File: src/rtl/fft_pkg.sv
// Shared constants and helpers for the radix-2^2 SDF FFT sequencer and its stages.
package fft_pkg;

  localparam int unsigned LOG2N_DEF     = 8;
  localparam int unsigned STAGE_LAT_DEF = 1;

  function automatic int unsigned clog2(input int unsigned v);
    int unsigned r;
    r = 0;
    for (int i = 0; i < 32; i++) begin
      if ((32'd1 << i) < v) r = i + 1;
    end
    return r;
  endfunction

  function automatic int unsigned num_stages(input int unsigned log2n);
    return log2n / 2;
  endfunction

  // Enabled cycles from the first input sample to the first valid output.
  function automatic int unsigned fill_max(input int unsigned log2n, input int unsigned lat);
    return (32'd1 << log2n) - 1 + num_stages(log2n) * lat;
  endfunction

  localparam int unsigned NS = num_stages(LOG2N_DEF);
  localparam int unsigned L  = fill_max(LOG2N_DEF, STAGE_LAT_DEF);

  // Quadrant of the stage sub-counter to twiddle exponent multiplier.
  function automatic logic [1:0] tw_quad(input logic [1:0] top);
    logic [1:0] q;
    unique case (top)
      2'b00:   q = 2'd0;
      2'b01:   q = 2'd2;
      2'b10:   q = 2'd1;
      default: q = 2'd3;
    endcase
    return q;
  endfunction

  function automatic logic [31:0] bitrev(input logic [31:0] x, input int unsigned w);
    logic [31:0] r;
    r = '0;
    for (int unsigned i = 0; i < 32; i++) begin
      if (i < w) r = r | (((x >> i) & 32'd1) << (w - 1 - i));
    end
    return r;
  endfunction

endpackage

File: src/rtl/fft_tw_addr_gen.sv
// Twiddle ROM address decode for one SDF stage from that stage's sample counter.
module fft_tw_addr_gen
  import fft_pkg::*;
#(
  parameter int unsigned LOG2N = 8,
  parameter int unsigned STAGE = 0
) (
  input  logic [LOG2N-1:0] cs_i,
  output logic [LOG2N-1:0] addr_o
);

  localparam int unsigned NumStages = num_stages(LOG2N);

  if (STAGE + 1 < NumStages) begin : g_tw
    // Sub-counter width for this stage: M = N >> 2*STAGE.
    localparam int unsigned MW = LOG2N - 2 * STAGE;

    logic [MW-1:0]    w_m;
    logic [1:0]       w_q;
    logic [LOG2N-1:0] w_prod;

    assign w_m    = MW'(cs_i);
    assign w_q    = tw_quad(w_m[MW-1 -: 2]);
    // (m mod M/4) * q < M, so the product never overflows LOG2N bits.
    assign w_prod = LOG2N'(w_m[MW-3:0]) * LOG2N'(w_q);
    assign addr_o = w_prod << (2 * STAGE);
  end else begin : g_last
    logic w_unused_cs;
    assign w_unused_cs = ^cs_i;
    assign addr_o      = '0;
  end

endmodule

File: src/rtl/fft_r22sdf_ctrl.sv
// Sequencer for an N-point radix-2^2 SDF FFT: sample counting, per-stage control decode,
// and output valid/frame-start/bin-index flagging.
module fft_r22sdf_ctrl
  import fft_pkg::*;
#(
  parameter int unsigned LOG2N     = 8,
  parameter int unsigned STAGE_LAT = 1
) (
  input  logic                              clk_i,
  input  logic                              rst_n,
  input  logic                              valid_i,
  input  logic                              sof_i,
  output logic                              en_o,
  output logic [num_stages(LOG2N)-1:0]       bfi_sel_o,
  output logic [num_stages(LOG2N)-1:0]       bfii_sel_o,
  output logic [num_stages(LOG2N)-1:0]       bfii_tsel_o,
  output logic [num_stages(LOG2N)*LOG2N-1:0] tw_addr_o,
  output logic                              valid_o,
  output logic                              sof_o,
  output logic [LOG2N-1:0]                  idx_o
);

  localparam int unsigned NumSt  = num_stages(LOG2N);
  localparam int unsigned FillL  = fill_max(LOG2N, STAGE_LAT);
  localparam int unsigned FW     = clog2(FillL + 1);
  localparam logic [FW-1:0]    FillMax = FW'(FillL);
  localparam logic [LOG2N-1:0] OutOff  = LOG2N'(NumSt * STAGE_LAT);

  logic [LOG2N-1:0] r_ctr;
  logic [FW-1:0]    r_fill;

  logic                   w_act;
  logic                   w_restart;
  logic [LOG2N-1:0]       w_c;
  logic [FW-1:0]          w_fill_eff;
  logic [LOG2N-1:0]       w_cs [NumSt];
  logic [NumSt-1:0]       w_bfi;
  logic [NumSt-1:0]       w_bsel;
  logic [NumSt*LOG2N-1:0] w_tw;
  logic [LOG2N-1:0]       w_oc;
  logic [LOG2N-1:0]       w_idx;
  logic                   w_valid;

  assign w_act     = valid_i & rst_n;
  assign w_restart = valid_i & sof_i;
  assign w_c       = w_restart ? '0 : r_ctr;
  // A restart sample belongs to the new frame, so the old fill level never flags it valid.
  assign w_fill_eff = w_restart ? '0 : r_fill;

  always_ff @(posedge clk_i) begin
    if (!rst_n) begin
      r_ctr  <= '0;
      r_fill <= '0;
    end else if (valid_i) begin
      r_ctr <= w_c + LOG2N'(1);
      if (w_restart) begin
        r_fill <= FW'(1);
      end else if (r_fill != FillMax) begin
        r_fill <= r_fill + FW'(1);
      end
    end
  end

  for (genvar gs = 0; gs < NumSt; gs++) begin : g_stage
    assign w_cs[gs]   = w_c - LOG2N'(gs * STAGE_LAT);
    assign w_bfi[gs]  = w_cs[gs][LOG2N-1-2*gs];
    assign w_bsel[gs] = w_cs[gs][LOG2N-2-2*gs];

    fft_tw_addr_gen #(
      .LOG2N (LOG2N),
      .STAGE (gs)
    ) u_tw_addr_gen (
      .cs_i   (w_cs[gs]),
      .addr_o (w_tw[gs*LOG2N +: LOG2N])
    );
  end

  assign w_oc    = w_c + LOG2N'(1) - OutOff;
  assign w_idx   = LOG2N'(bitrev(32'(w_oc), LOG2N));
  assign w_valid = (w_fill_eff == FillMax);

  always_comb begin
    en_o        = 1'b0;
    bfi_sel_o   = '0;
    bfii_sel_o  = '0;
    bfii_tsel_o = '0;
    tw_addr_o   = '0;
    valid_o     = 1'b0;
    sof_o       = 1'b0;
    idx_o       = '0;
    if (w_act) begin
      en_o        = 1'b1;
      bfi_sel_o   = w_bfi;
      bfii_sel_o  = w_bsel;
      bfii_tsel_o = w_bfi;
      tw_addr_o   = w_tw;
      valid_o     = w_valid;
      sof_o       = w_valid & (w_oc == '0);
      idx_o       = w_idx;
    end
  end

endmodule

File: config.mk
export PLATFORM = asap7
export DESIGN_NAME = fft_r22sdf_ctrl
export DESIGN_NICKNAME = d
export VERILOG_FILES = /design/src/rtl/fft_pkg.sv /design/src/rtl/fft_tw_addr_gen.sv /design/src/rtl/fft_r22sdf_ctrl.sv
export SDC_FILE = /design/constraint.sdc
export NUM_CORES = 1
export LEC_CHECK = 0
export ABC_AREA = 1
export ABC_CLOCK_PERIOD_IN_PS = 518
export BUFFER_PORTS_ARGS = -buffer_cell BUFx4_ASAP7_75t_R
export CORE_UTILIZATION = 48
export CORNER = TC
export DETAILED_ROUTE_END_ITERATION = 8
export MAX_ROUTING_LAYER = M5
export PLACE_DENSITY = 0.82
export SKIP_LAST_GASP = 1
export SYNTH_ARGS = -nofsm -noshare
export SYNTH_HDL_FRONTEND = slang
export SYNTH_SLANG_ARGS = --single-unit
File: constraint.sdc
# times in ps, capacitances in fF
create_clock -name clk_i -period 518 [get_ports clk_i]
set_input_delay 103.6 -clock clk_i [delete_from_list [all_inputs] [get_ports clk_i]]
set_output_delay 103.6 -clock clk_i [all_outputs]
set_load 3 [all_outputs]
**Word-level counts from Yosys, hierarchy flattened**

Cells that the tools add are included.

- $add $sub $neg: 6
- $mul: 3
- Equality and inequality tests: 8
- Mux-type cells: 14
- Bitwise logic cells: 10
- Reductions and logical operators: 6

Operator list:

| cell | number |
|---|---|
| 2-to-1 mux 9 bit | 3 |
| 2-to-1 mux 24 bit | 1 |
| one-hot mux 2 bit (3 select lines) | 3 |
| 2-to-1 mux 8 bit | 2 |
| adder 9 x 1 -> 9 bit (second input constant) | 1 |
| == test 9 bit (second input constant) | 1 |
| inequality test 9 bit (second input constant) | 1 |
| adder 8 x 1 -> 8 bit (second input constant) | 1 |
| zero test 8 bit | 1 |
| multiplier 6 x 2 -> 8 bit | 1 |
| 2-to-1 mux 4 bit | 2 |
| OR 8 x 1 -> 8 bit | 1 |
| OR 8 x 2 -> 8 bit | 1 |
| OR 8 x 3 -> 8 bit | 1 |
| OR 8 x 4 -> 8 bit | 1 |
| OR 8 x 5 -> 8 bit | 1 |
| OR 8 x 6 -> 8 bit | 1 |
| OR 8 x 7 -> 8 bit | 1 |
| subtractor 8 x 3 -> 8 bit (second input constant) | 1 |
| == test 2 x 1 -> 1 bit (second input constant) | 3 |
| == test 2 bit (second input constant) | 3 |
| zero test 2 bit | 3 |
| multiplier 4 x 2 -> 6 bit | 1 |
| subtractor 6 x 1 -> 6 bit (second input constant) | 1 |
| other kinds (7) | 11 |

- Bits in registers: 17
- Input port bits: 4
- Output and inout port bits: 55
- Logic and storage cells: 49

**Longest topological paths before layout**

Gate-level depths: netlist of run 1.

- Depth after elaboration: 12
- Depth in mapped cells: 14
- Gate-level depth less buffers: 13

**Hierarchy**

From an unflattened synthesis of run 1, not the netlist that was laid out.

- Cell total of the unflattened synthesis: 323
- Area total of the unflattened synthesis: 35.473 sq um

Modules (own cells, without submodules):

| module | times used | cells an instance | area each (sq um) | seq. area each (sq um) |
|---|---|---|---|---|
| fft_r22sdf_ctrl | 1 | 236 | 26.069 | 4.957 |
| fft_tw_addr_gen (g_stage[0].u_tw_addr_gen) | 1 | 38 | 4.578 | 0.000 |
| fft_tw_addr_gen (g_stage[1].u_tw_addr_gen) | 1 | 28 | 2.931 | 0.000 |
| fft_tw_addr_gen (g_stage[2].u_tw_addr_gen) | 1 | 12 | 1.268 | 0.000 |
| fft_tw_addr_gen (g_stage[3].u_tw_addr_gen) | 1 | 9 | 0.627 | 0.000 |

**Least setup slack after synthesis of run 1**

OpenSTA, ideal clock, no wires.

- Path type: input -> output
- Start point: in valid_i
- End point: out tw_addr_o[7]
- Arrival time: 417.1 ps
- Required time: 414.4 ps
- Path slack: -2.7 ps
- Cell stages on the path: 12
- Buffers on the path: 1
- Cell sequence: BUFx6f > AOI21x1 > INVx4 > OR4x2 > FAx1 > FAx1 > INVx1 > FAx1 > INVx1 > FAx1 > INVx1 > AND3x1

- Longest elaborated chain between the ends: 6
- Elaborated cells between the ends (all ways): 9
- Those cells by class: mul: 1; eq/ne: 2; mux: 3; bitwise: 2; reduce/logical: 1

Ends and longest elaborated chain:

| item | line | RTL |
|---|---|---|
| from (decl) | fft_r22sdf_ctrl.sv:11 | `input logic valid_i,` |
| AND 1 bit | fft_r22sdf_ctrl.sv:45 | `assign w_restart = valid_i & sof_i;` |
| 2-to-1 mux 8 bit | fft_r22sdf_ctrl.sv:46 | `assign w_c = w_restart ? '0 : r_ctr;` |
| == test 2 bit (tied with other cells) | fft_pkg.sv:31 | `unique case (top)` |
| one-hot mux 2 bit (3 select lines) | fft_pkg.sv:31 |  |
| multiplier 6 x 2 -> 8 bit | fft_tw_addr_gen.sv:25 | `assign w_prod = LOG2N'(w_m[MW-3:0]) * LOG2N'(w_q);` |
| 2-to-1 mux 24 bit * | fft_r22sdf_ctrl.sv:91 | `if (w_act) begin` |
| to (decl) | fft_r22sdf_ctrl.sv:17 | `output logic [num_stages(LOG2N)*LOG2N-1:0] tw_addr_o,` |

Mark *: on every way between the ends. The rest lies on a longest branch, timed or not.

**Final worst setup path of run 1**

- Start point: in sof_i
- End point: out tw_addr_o[6]

- Longest elaborated chain between the ends: 6
- Elaborated cells between the ends (all ways): 8
- Those cells by class: mul: 1; eq/ne: 2; mux: 3; bitwise: 1; reduce/logical: 1

Ends and longest elaborated chain:

| item | line | RTL |
|---|---|---|
| from (decl) | fft_r22sdf_ctrl.sv:12 | `input logic sof_i,` |
| AND 1 bit * | fft_r22sdf_ctrl.sv:45 |  |
| 2-to-1 mux 8 bit * | fft_r22sdf_ctrl.sv:46 |  |
| == test 2 bit (tied with other cells) | fft_pkg.sv:31 |  |
| one-hot mux 2 bit (3 select lines) | fft_pkg.sv:31 |  |
| multiplier 6 x 2 -> 8 bit * | fft_tw_addr_gen.sv:25 |  |
| 2-to-1 mux 24 bit * | fft_r22sdf_ctrl.sv:91 |  |

Marked as above.

==> results.md, run 1 <==
- Status: finished clean
- CP Launch Type: input port
- Num CTS Buffers: 3
- Worst Path Required: ~410 ps
- Antenna Diode Count: 0
- Post-Place Cell Area: 36.3 µm²
- Fmax: ~1900 MHz
- DR vias/cell: 6.07
- Max cap viols: 0
- Hold Path Class: register to register
- Synth top area cells: DFFHQNx1 (17%), NOR2x1 (8.6%), AND3x1 (7.4%)
- Flop-to-flop setup slack: about 190 ps
- Reg-to-Reg End: r_fill[8]
- Crit path time final: ~520 ps
- Share of post-route cells with drive strength above 1: 0.395
- Post-DP HPWL: 506 µm
- GRT Total Usage: 0.0958
- Sw Ratio: 0.380
- Period utilization: 0.995
- Worst-Skew Late Latency: around 46 ps
- Final setup fails: 0
- Critical path origin: sof_i
- Final clock skew: between 3 and 4 ps
- Cell Chain, Critical Path: BUFx12f, AND2x6, NOR2x2, INVx2, OR4x2, FAx1, FAx1, INVx1, FAx1, INVx1, FAx1, INVx1, AOI21x1, OA21x2, BUFx6f
- Pre-Repair DR Iteration Count: 3
- Rel. slew slack: 0.737
- Clk slew on worst S/H paths: between 30 and 40 ps
- Crit path DAT: a little over 400 ps
- Core area: 58.8 µm²
- Die span in y: 9.85 µm
- Synth Flop Type: DFFHQNx1
- Post-route DRC: 0
- Synthesis-to-finish area growth: 26.1%
- Die area: 97.1 µm²
- Pint: 0.0779 mW
- Worst slew pin tran: 84.0 ps
- Ys async rst share: 0
- Sequential fraction of the synthesis area: 0.167
- Avg Cell Area, Syn: about 0.11 µm²
- CTS tree: done
- Placer congestion estimate: around 0.57
- Top-count cell post-synth: INVx1
- Switch Pwr: 0.0479 mW
- CTS Sinks: 17
- R2R depth: 10
- Via count: 2308
- Hold Path Depth: 2
- Crit path to: tw_addr_o[6]
- Detailed Route WL: 581 µm
- CP dominant cell by count: FAx1
- Max-slew violations: 0
- Mapped Area: about 30 µm²
- GRT overflow: 0
- PwrDens: ~3400 nW/µm²
- First-pass GRT wire length: about 960 µm
- Die Width: 9.85 µm
- Ports: just under 60
- Combinational share of power: 0.467
- Number of global-route vias before repair: 2198
- Critical path class: input port to output port
- Commonest cells in the netlist: INVx1 (30), NOR2x1 (29), AND3x1 (25), BUFx2 (24), NAND2x1 (23)
- Dominant cell type by area after synthesis: DFFHQNx1
- RR Startpoint: r_fill[0]
- Drt initial violations: 22
- Starting Density: 0.503
- Seq pwr share: 0.319
- Slowest cell on crit path: OR4x2
- WL per Instance: around 1.5 µm
- Ys Warns: 1
- Maximum buffer depth of the clock tree: 2
- Worst vdd ir: 904 µV
- Lkg Pwr: between 30 and 40 nW
- Post-Synthesis Cells: 269
- Fin area: approximately 37 µm²
- IO buf count: 44
- RSZ-0062 raised after global routing: yes
- Share of the synthesized area in the top cell type: 0.167
- Post-synth cell types: 36
- Max FO, Critical Path: 4
- Rows: 28
- Clock network fraction of total power: 0.214
- Setup crit end kind: output port
- Number of synthesized register bits: 17
- Routed Antenna Nets: 0
- Setup fix buffers added after clock tree synthesis: 0
- Max incr delay on CP: between 40 and 50 ps
- Pin count of the biggest net entering global routing: 16
- FILL cells: 346
- Nets: roughly 330
- Final hold viol count: 0
- CTS HTree Levels: 1
- CTS root buf: BUFx2
- Final Util: 0.635
## timing repair
item	4_1_cts	5_1_grt
endpoints found under the hold margin	0	0
setup endpoints to repair	6	8
hold buffers	0	0
cloned	0	0
gates resized for setup	10	7
pin swaps	10	1
## cells in the final DEF (no fill, tap or decap), types with 14 or more instances in the layout
cell / count
AOI21x1: 14
TIELOx1: 14
OAI21x1: 15
AND3x1: 24
NOR2x1: 26
NAND2x1: 22
INVx1: 27
BUFx3: 19
DFFHQNx1: 17
BUFx4: 39
## worst min path at each step
stage	slack (ps)	start	endpoint
final	65	r_fill[1]	r_fill[1]
after global routing	67	r_fill[1]	r_fill[1]
after floorplan	64	r_fill[7]	r_fill[7]
after CTS	65	r_fill[1]	r_fill[1]
after global placement	65	r_fill[1]	r_fill[1]
after detailed placement	66	r_fill[1]	r_fill[1]
## logic make-up after synthesis
| group | Yosys count | synth area share |
|---|---|---|
| AOI/OAI and AO/OA | 57 | 0.220 |
| xor gates and xnor gates | 12 | 0.0660 |
| adders and majority gates | 4 | 0.0276 |
| buffers and inverters | 60 | 0.122 |
| DFF | 17 | 0.167 |
| other | 1 | 0.00148 |
| and+or+nand+nor | 118 | 0.395 |
## per-layer routing
metal	wire length, µm	vias up	GRT usage
M3	286	122	0.148
M5	18	0	0.0178
M7	0	-	-
M1	-	945	-
M6	0	0	-
M4	44	34	0.0158
M2	232	1207	0.174
## flip-flops by register name, indices dropped and copies added, names as in the netlist
register  flops
r_fill        9
r_ctr         8
## power by group through the flow
| stage | Clock (mW) | Combinational (mW) | Sequential (mW) |
|---|---|---|---|
| 6_report | 0.0269 | 0.0588 | 0.0401 |
| 5_1_grt | 0.0282 | 0.0612 | 0.0402 |
| 3_5_place_dp | 0 | 0.0580 | 0.0418 |
| 4_1_cts | 0.0271 | 0.0583 | 0.0401 |
| 2_1_floorplan | 0 | 0.0459 | 0.0418 |
| 3_3_place_gp | 0 | 0.0574 | 0.0418 |
## layout make-up
cell class	count	area (µm²)	share of cell area
clock buffer	4	0.423	0.0113
inverter	34	1.65	0.0441
multi-input combinational	191	21.3	0.571
sequential	17	4.96	0.133
tap	56	1.63	0.0438
tie	14	0.612	0.0164
timing repair buffer	64	6.72	0.180
## worst max-delay path, delay by kind of cell
| family | cells | cell delay, ps |
|---|---|---|
| simple gates | 3 | 78 |
| compound gates | 2 | 33 |
| fa+ha+maj | 4 | 95 |
| buf+inv | 6 | 100 |
## metrics by stage
stage          hold WS, ps  cells  setup TNS (ps)  total power, mW  setup WS (ps)
3_3_place_gp          65.0    376           -99.3           0.0992          -29.4
4_1_cts               65.0    380           -2.33            0.126          -2.33
6_report              64.6    380               0            0.126           2.50
5_1_grt               67.5    380           -42.8            0.130          -17.6
3_5_place_dp          65.9    376            -116           0.0999          -32.3
2_1_floorplan         63.7    282          -0.691           0.0877         -0.691
No activity file was read; power rests on OpenSTA's default activity.
==> inputs of run 2 (changes only) <==
==> constraint.sdc (replaced) <==
# times in ps, capacitances in fF
create_clock -name clk_i -period 518 [get_ports clk_i]
set_input_delay 103.6 -clock clk_i [delete_from_list [all_inputs] [get_ports clk_i]]
set_output_delay 103.6 -clock clk_i [all_outputs]
set_load 1 [all_outputs]
==> run 2 against run 1 <==
Net effect:
- the flow now finishes with violations (setup timing)
- via count rose by 0.17%
- largest cell class unchanged
- hold slack improved by 0.89 ps
- clock-buffer cell count did not move
- critical endpoint unchanged
- fmax fell by 0.66%
==> results.md, run 2 (same netlist as run 1, synthesis figures left out) <==
- Hold endpoint: r_fill[1]
- CTS root buf: BUFx2
- Reg-to-Reg End: r_fill[8]
- Worst vdd ir: 836 µV (-7.5%)
- Final setup fails: 1 (+1)
- CTS HTree Levels: 1 (unchanged)
- Hold WS: 65.5 ps (+0.885 ps)
- Die span in y: 9.85 µm (unchanged)
- First-pass GRT wire length: 963 µm (unchanged)
- FILL cells: 337 (-2.6%)
- Hold Startpoint: r_fill[1]
- Largest regs: r_fill x9, r_ctr x8
- GRT overflow: 0 (unchanged)
- Failing checks: setup timing
- Most frequent cells in the layout: BUFx4 (39), INVx1 (29), NOR2x1 (28)
- Number of global-route vias before repair: 2138 (-2.7%)
- Pin count of the biggest net entering global routing: 23 (+7)
- Maximum buffer depth of the clock tree: 2 (unchanged)
- Antenna Diode Count: 0 (unchanged)
- Flop-to-flop setup slack: 186 ps (about the same)
- Core area: 58.8 µm² (unchanged)
- Via count: 2312 (+0.17%)
- Final hold viol count: 0 (unchanged)
- Die Width: 9.85 µm (unchanged)
- RR Startpoint: r_fill[0]
- Num CTS Buffers: 3 (unchanged)
- Die area: 97.1 µm² (unchanged)
- RSZ-0062 raised after global routing: yes
- Area of the multi-input gates: 21.0 µm² (-1.4%)
- Final clock skew: 3.08 ps (-0.922 ps)
- Status: complete, but fails checks
- Max reg flops: 9 (unchanged)
- Crit path DAT: 415 ps (+3 ps)
- Lkg Pwr: 37.2 nW (-1.3%)
- CP Launch Type: input port
- Final Util: 0.630 (-0.00471)
- WL M3: 282 µm (-1.4%)
- CTS Sinks: 17 (unchanged)
- Fmax: 1930 MHz (-0.66%)
- Period utilization: 1.00 (+0.00666)
- Crit path time final: 519 ps (+3.45 ps)
- CTS tree: done
- Post-DP HPWL: 513 µm (+1.4%)
- Drt initial violations: 48 (+120%)
- Most flop-heavy register: r_fill
- Crit path setup slack, layout: -0.947 ps (-3.45 ps)
- Placer congestion estimate: 0.566 (about the same)
- Rows: 28 (unchanged)
- Total Power: 0.114 mW (-9.5%)
- WL per Instance: 1.52 µm (-0.44%)
- Hold Path Depth: 2 (unchanged)
- Rel. slew slack: 0.733 (-0.00442)
- Pre-Repair DR Iteration Count: 2 (-1)
- Clk slew on worst S/H paths: 30 ps (-2 ps)
- Post-route DRC: 0 (unchanged)
- Critical path class: input port to output port
- Sequential Area: 4.96 µm² (unchanged)
- Worst slew pin tran: 85.4 ps (+1.41 ps)
- Worst-Skew Late Latency: 44 ps (-2 ps)
- Share of post-route cells with drive strength above 1: 0.382 (-0.0128)
- Number of hold buffers added after cts: 0 (unchanged)
- R2R depth: 10 (unchanged)
- Routed Antenna Nets: 0 (unchanged)
- GRT Total Usage: 0.0958 (about the same)
- Setup crit end kind: output port
- Max cap viols: 0 (unchanged)
- M4 wire len: 57 µm (+30%)
- DR vias/cell: 6.04 (-0.61%)
- Commonest non-fill, non-tap cell in the layout: BUFx4
- Starting Density: 0.503 (unchanged)
- Hold Path Class: register to register
- Max FO, Critical Path: 4 (unchanged)
- Wl on M2: 229 µm (-1.3%)
- Max-slew violations: 0 (unchanged)
- Detailed Route WL: 583 µm (+0.34%)
- IO buf count: 44 (unchanged)
- Worst Path Required: 414 ps (about the same)
- PwrDens: 3070 nW/µm² (-8.9%)
- Synthesis-to-finish area growth: 25.2%
- Nets: 336 (+0.90%)
- Ports: 59 (unchanged)
-- run 2: changes by cell type in the layout (fill, tap and decap cells not counted), moves of 2 or more --
cell | previous run | this run
BUFx6f | 3 | 1
INVx2 | 4 | 2
INVx1 | 27 | 29
BUFx3 | 19 | 23
NOR2x1 | 26 | 28
NOR2x2 | 10 | 8
-- run 2: worst max-delay path, cell delays in order --
cell and delay (ps):
BUFx12f 14, AND2x6 23, NOR2x2 11, INVx2 9
OR4x2 45, FAx1 35, FAx1 27, INVx1 20
FAx1 21, INVx1 18, FAx1 19, INVx1 20
AOI21x1 12, OA21x2 20, BUFx6f 17
-- run 2: area by class of cell --
class | instances | share of cell area
Multi-Input combinational cell | 191 | 0.568
Timing Repair Buffer | 67 | 0.186
Sequential cell | 17 | 0.134
Tap cell | 56 | 0.0441
Inverter | 34 | 0.0437
Tie cell | 14 | 0.0165
Clock buffer | 4 | 0.00787
-- run 2: worst max path at each step --
stage	startpoint	to	cells after the start
5_1_grt	sof_i	tw_addr_o[6]	15
4_1_cts	sof_i	tw_addr_o[6]	15
6_report	sof_i	tw_addr_o[6]	15
3_3_place_gp	sof_i	tw_addr_o[6]	15
2_1_floorplan	valid_i	tw_addr_o[6]	13
3_5_place_dp	sof_i	tw_addr_o[6]	15
-- run 2: layer usage --
metal  track usage  vias up  part of all wire
M6               -        0                 0
M4          0.0208       31             0.098
M7               -        -                 0
M3           0.148      134              0.48
M1               -      950                 -
M2           0.175     1197              0.39
M5          0.0117        0             0.022
-- run 2: power breakdown --
| part | switching, mW | internal, mW | total [mW] |
|---|---|---|---|
| clock network | 0.0121 | 0.00789 | 0.0199 |
| logic | 0.0293 | 0.0244 | 0.0537 |
| registers | 0.000771 | 0.0394 | 0.0401 |
| total | 0.0421 | 0.0717 | 0.114 |
-- run 2: repair_timing --
action	4_1_cts	5_1_grt
setup endpoints to repair	5	3
resized for setup	12	0
gates cloned	0	0
setup buffers	1	0
pin swaps	9	6
-- run 2: stage by stage --
step | setup TNS, ps | std cells | worst slack [ps] | cell area (µm²)
after floorplan | 0 | 282 | 2.58 | 30.2
after global placement | -52.8 | 378 | -20.9 | 36.2
after detailed placement | -72.6 | 378 | -27.6 | 36.2
after CTS | -19.5 | 383 | -7.23 | 37.0
after global routing | -36.1 | 383 | -14.0 | 37.0
final | -0.947 | 383 | -0.947 | 37.0
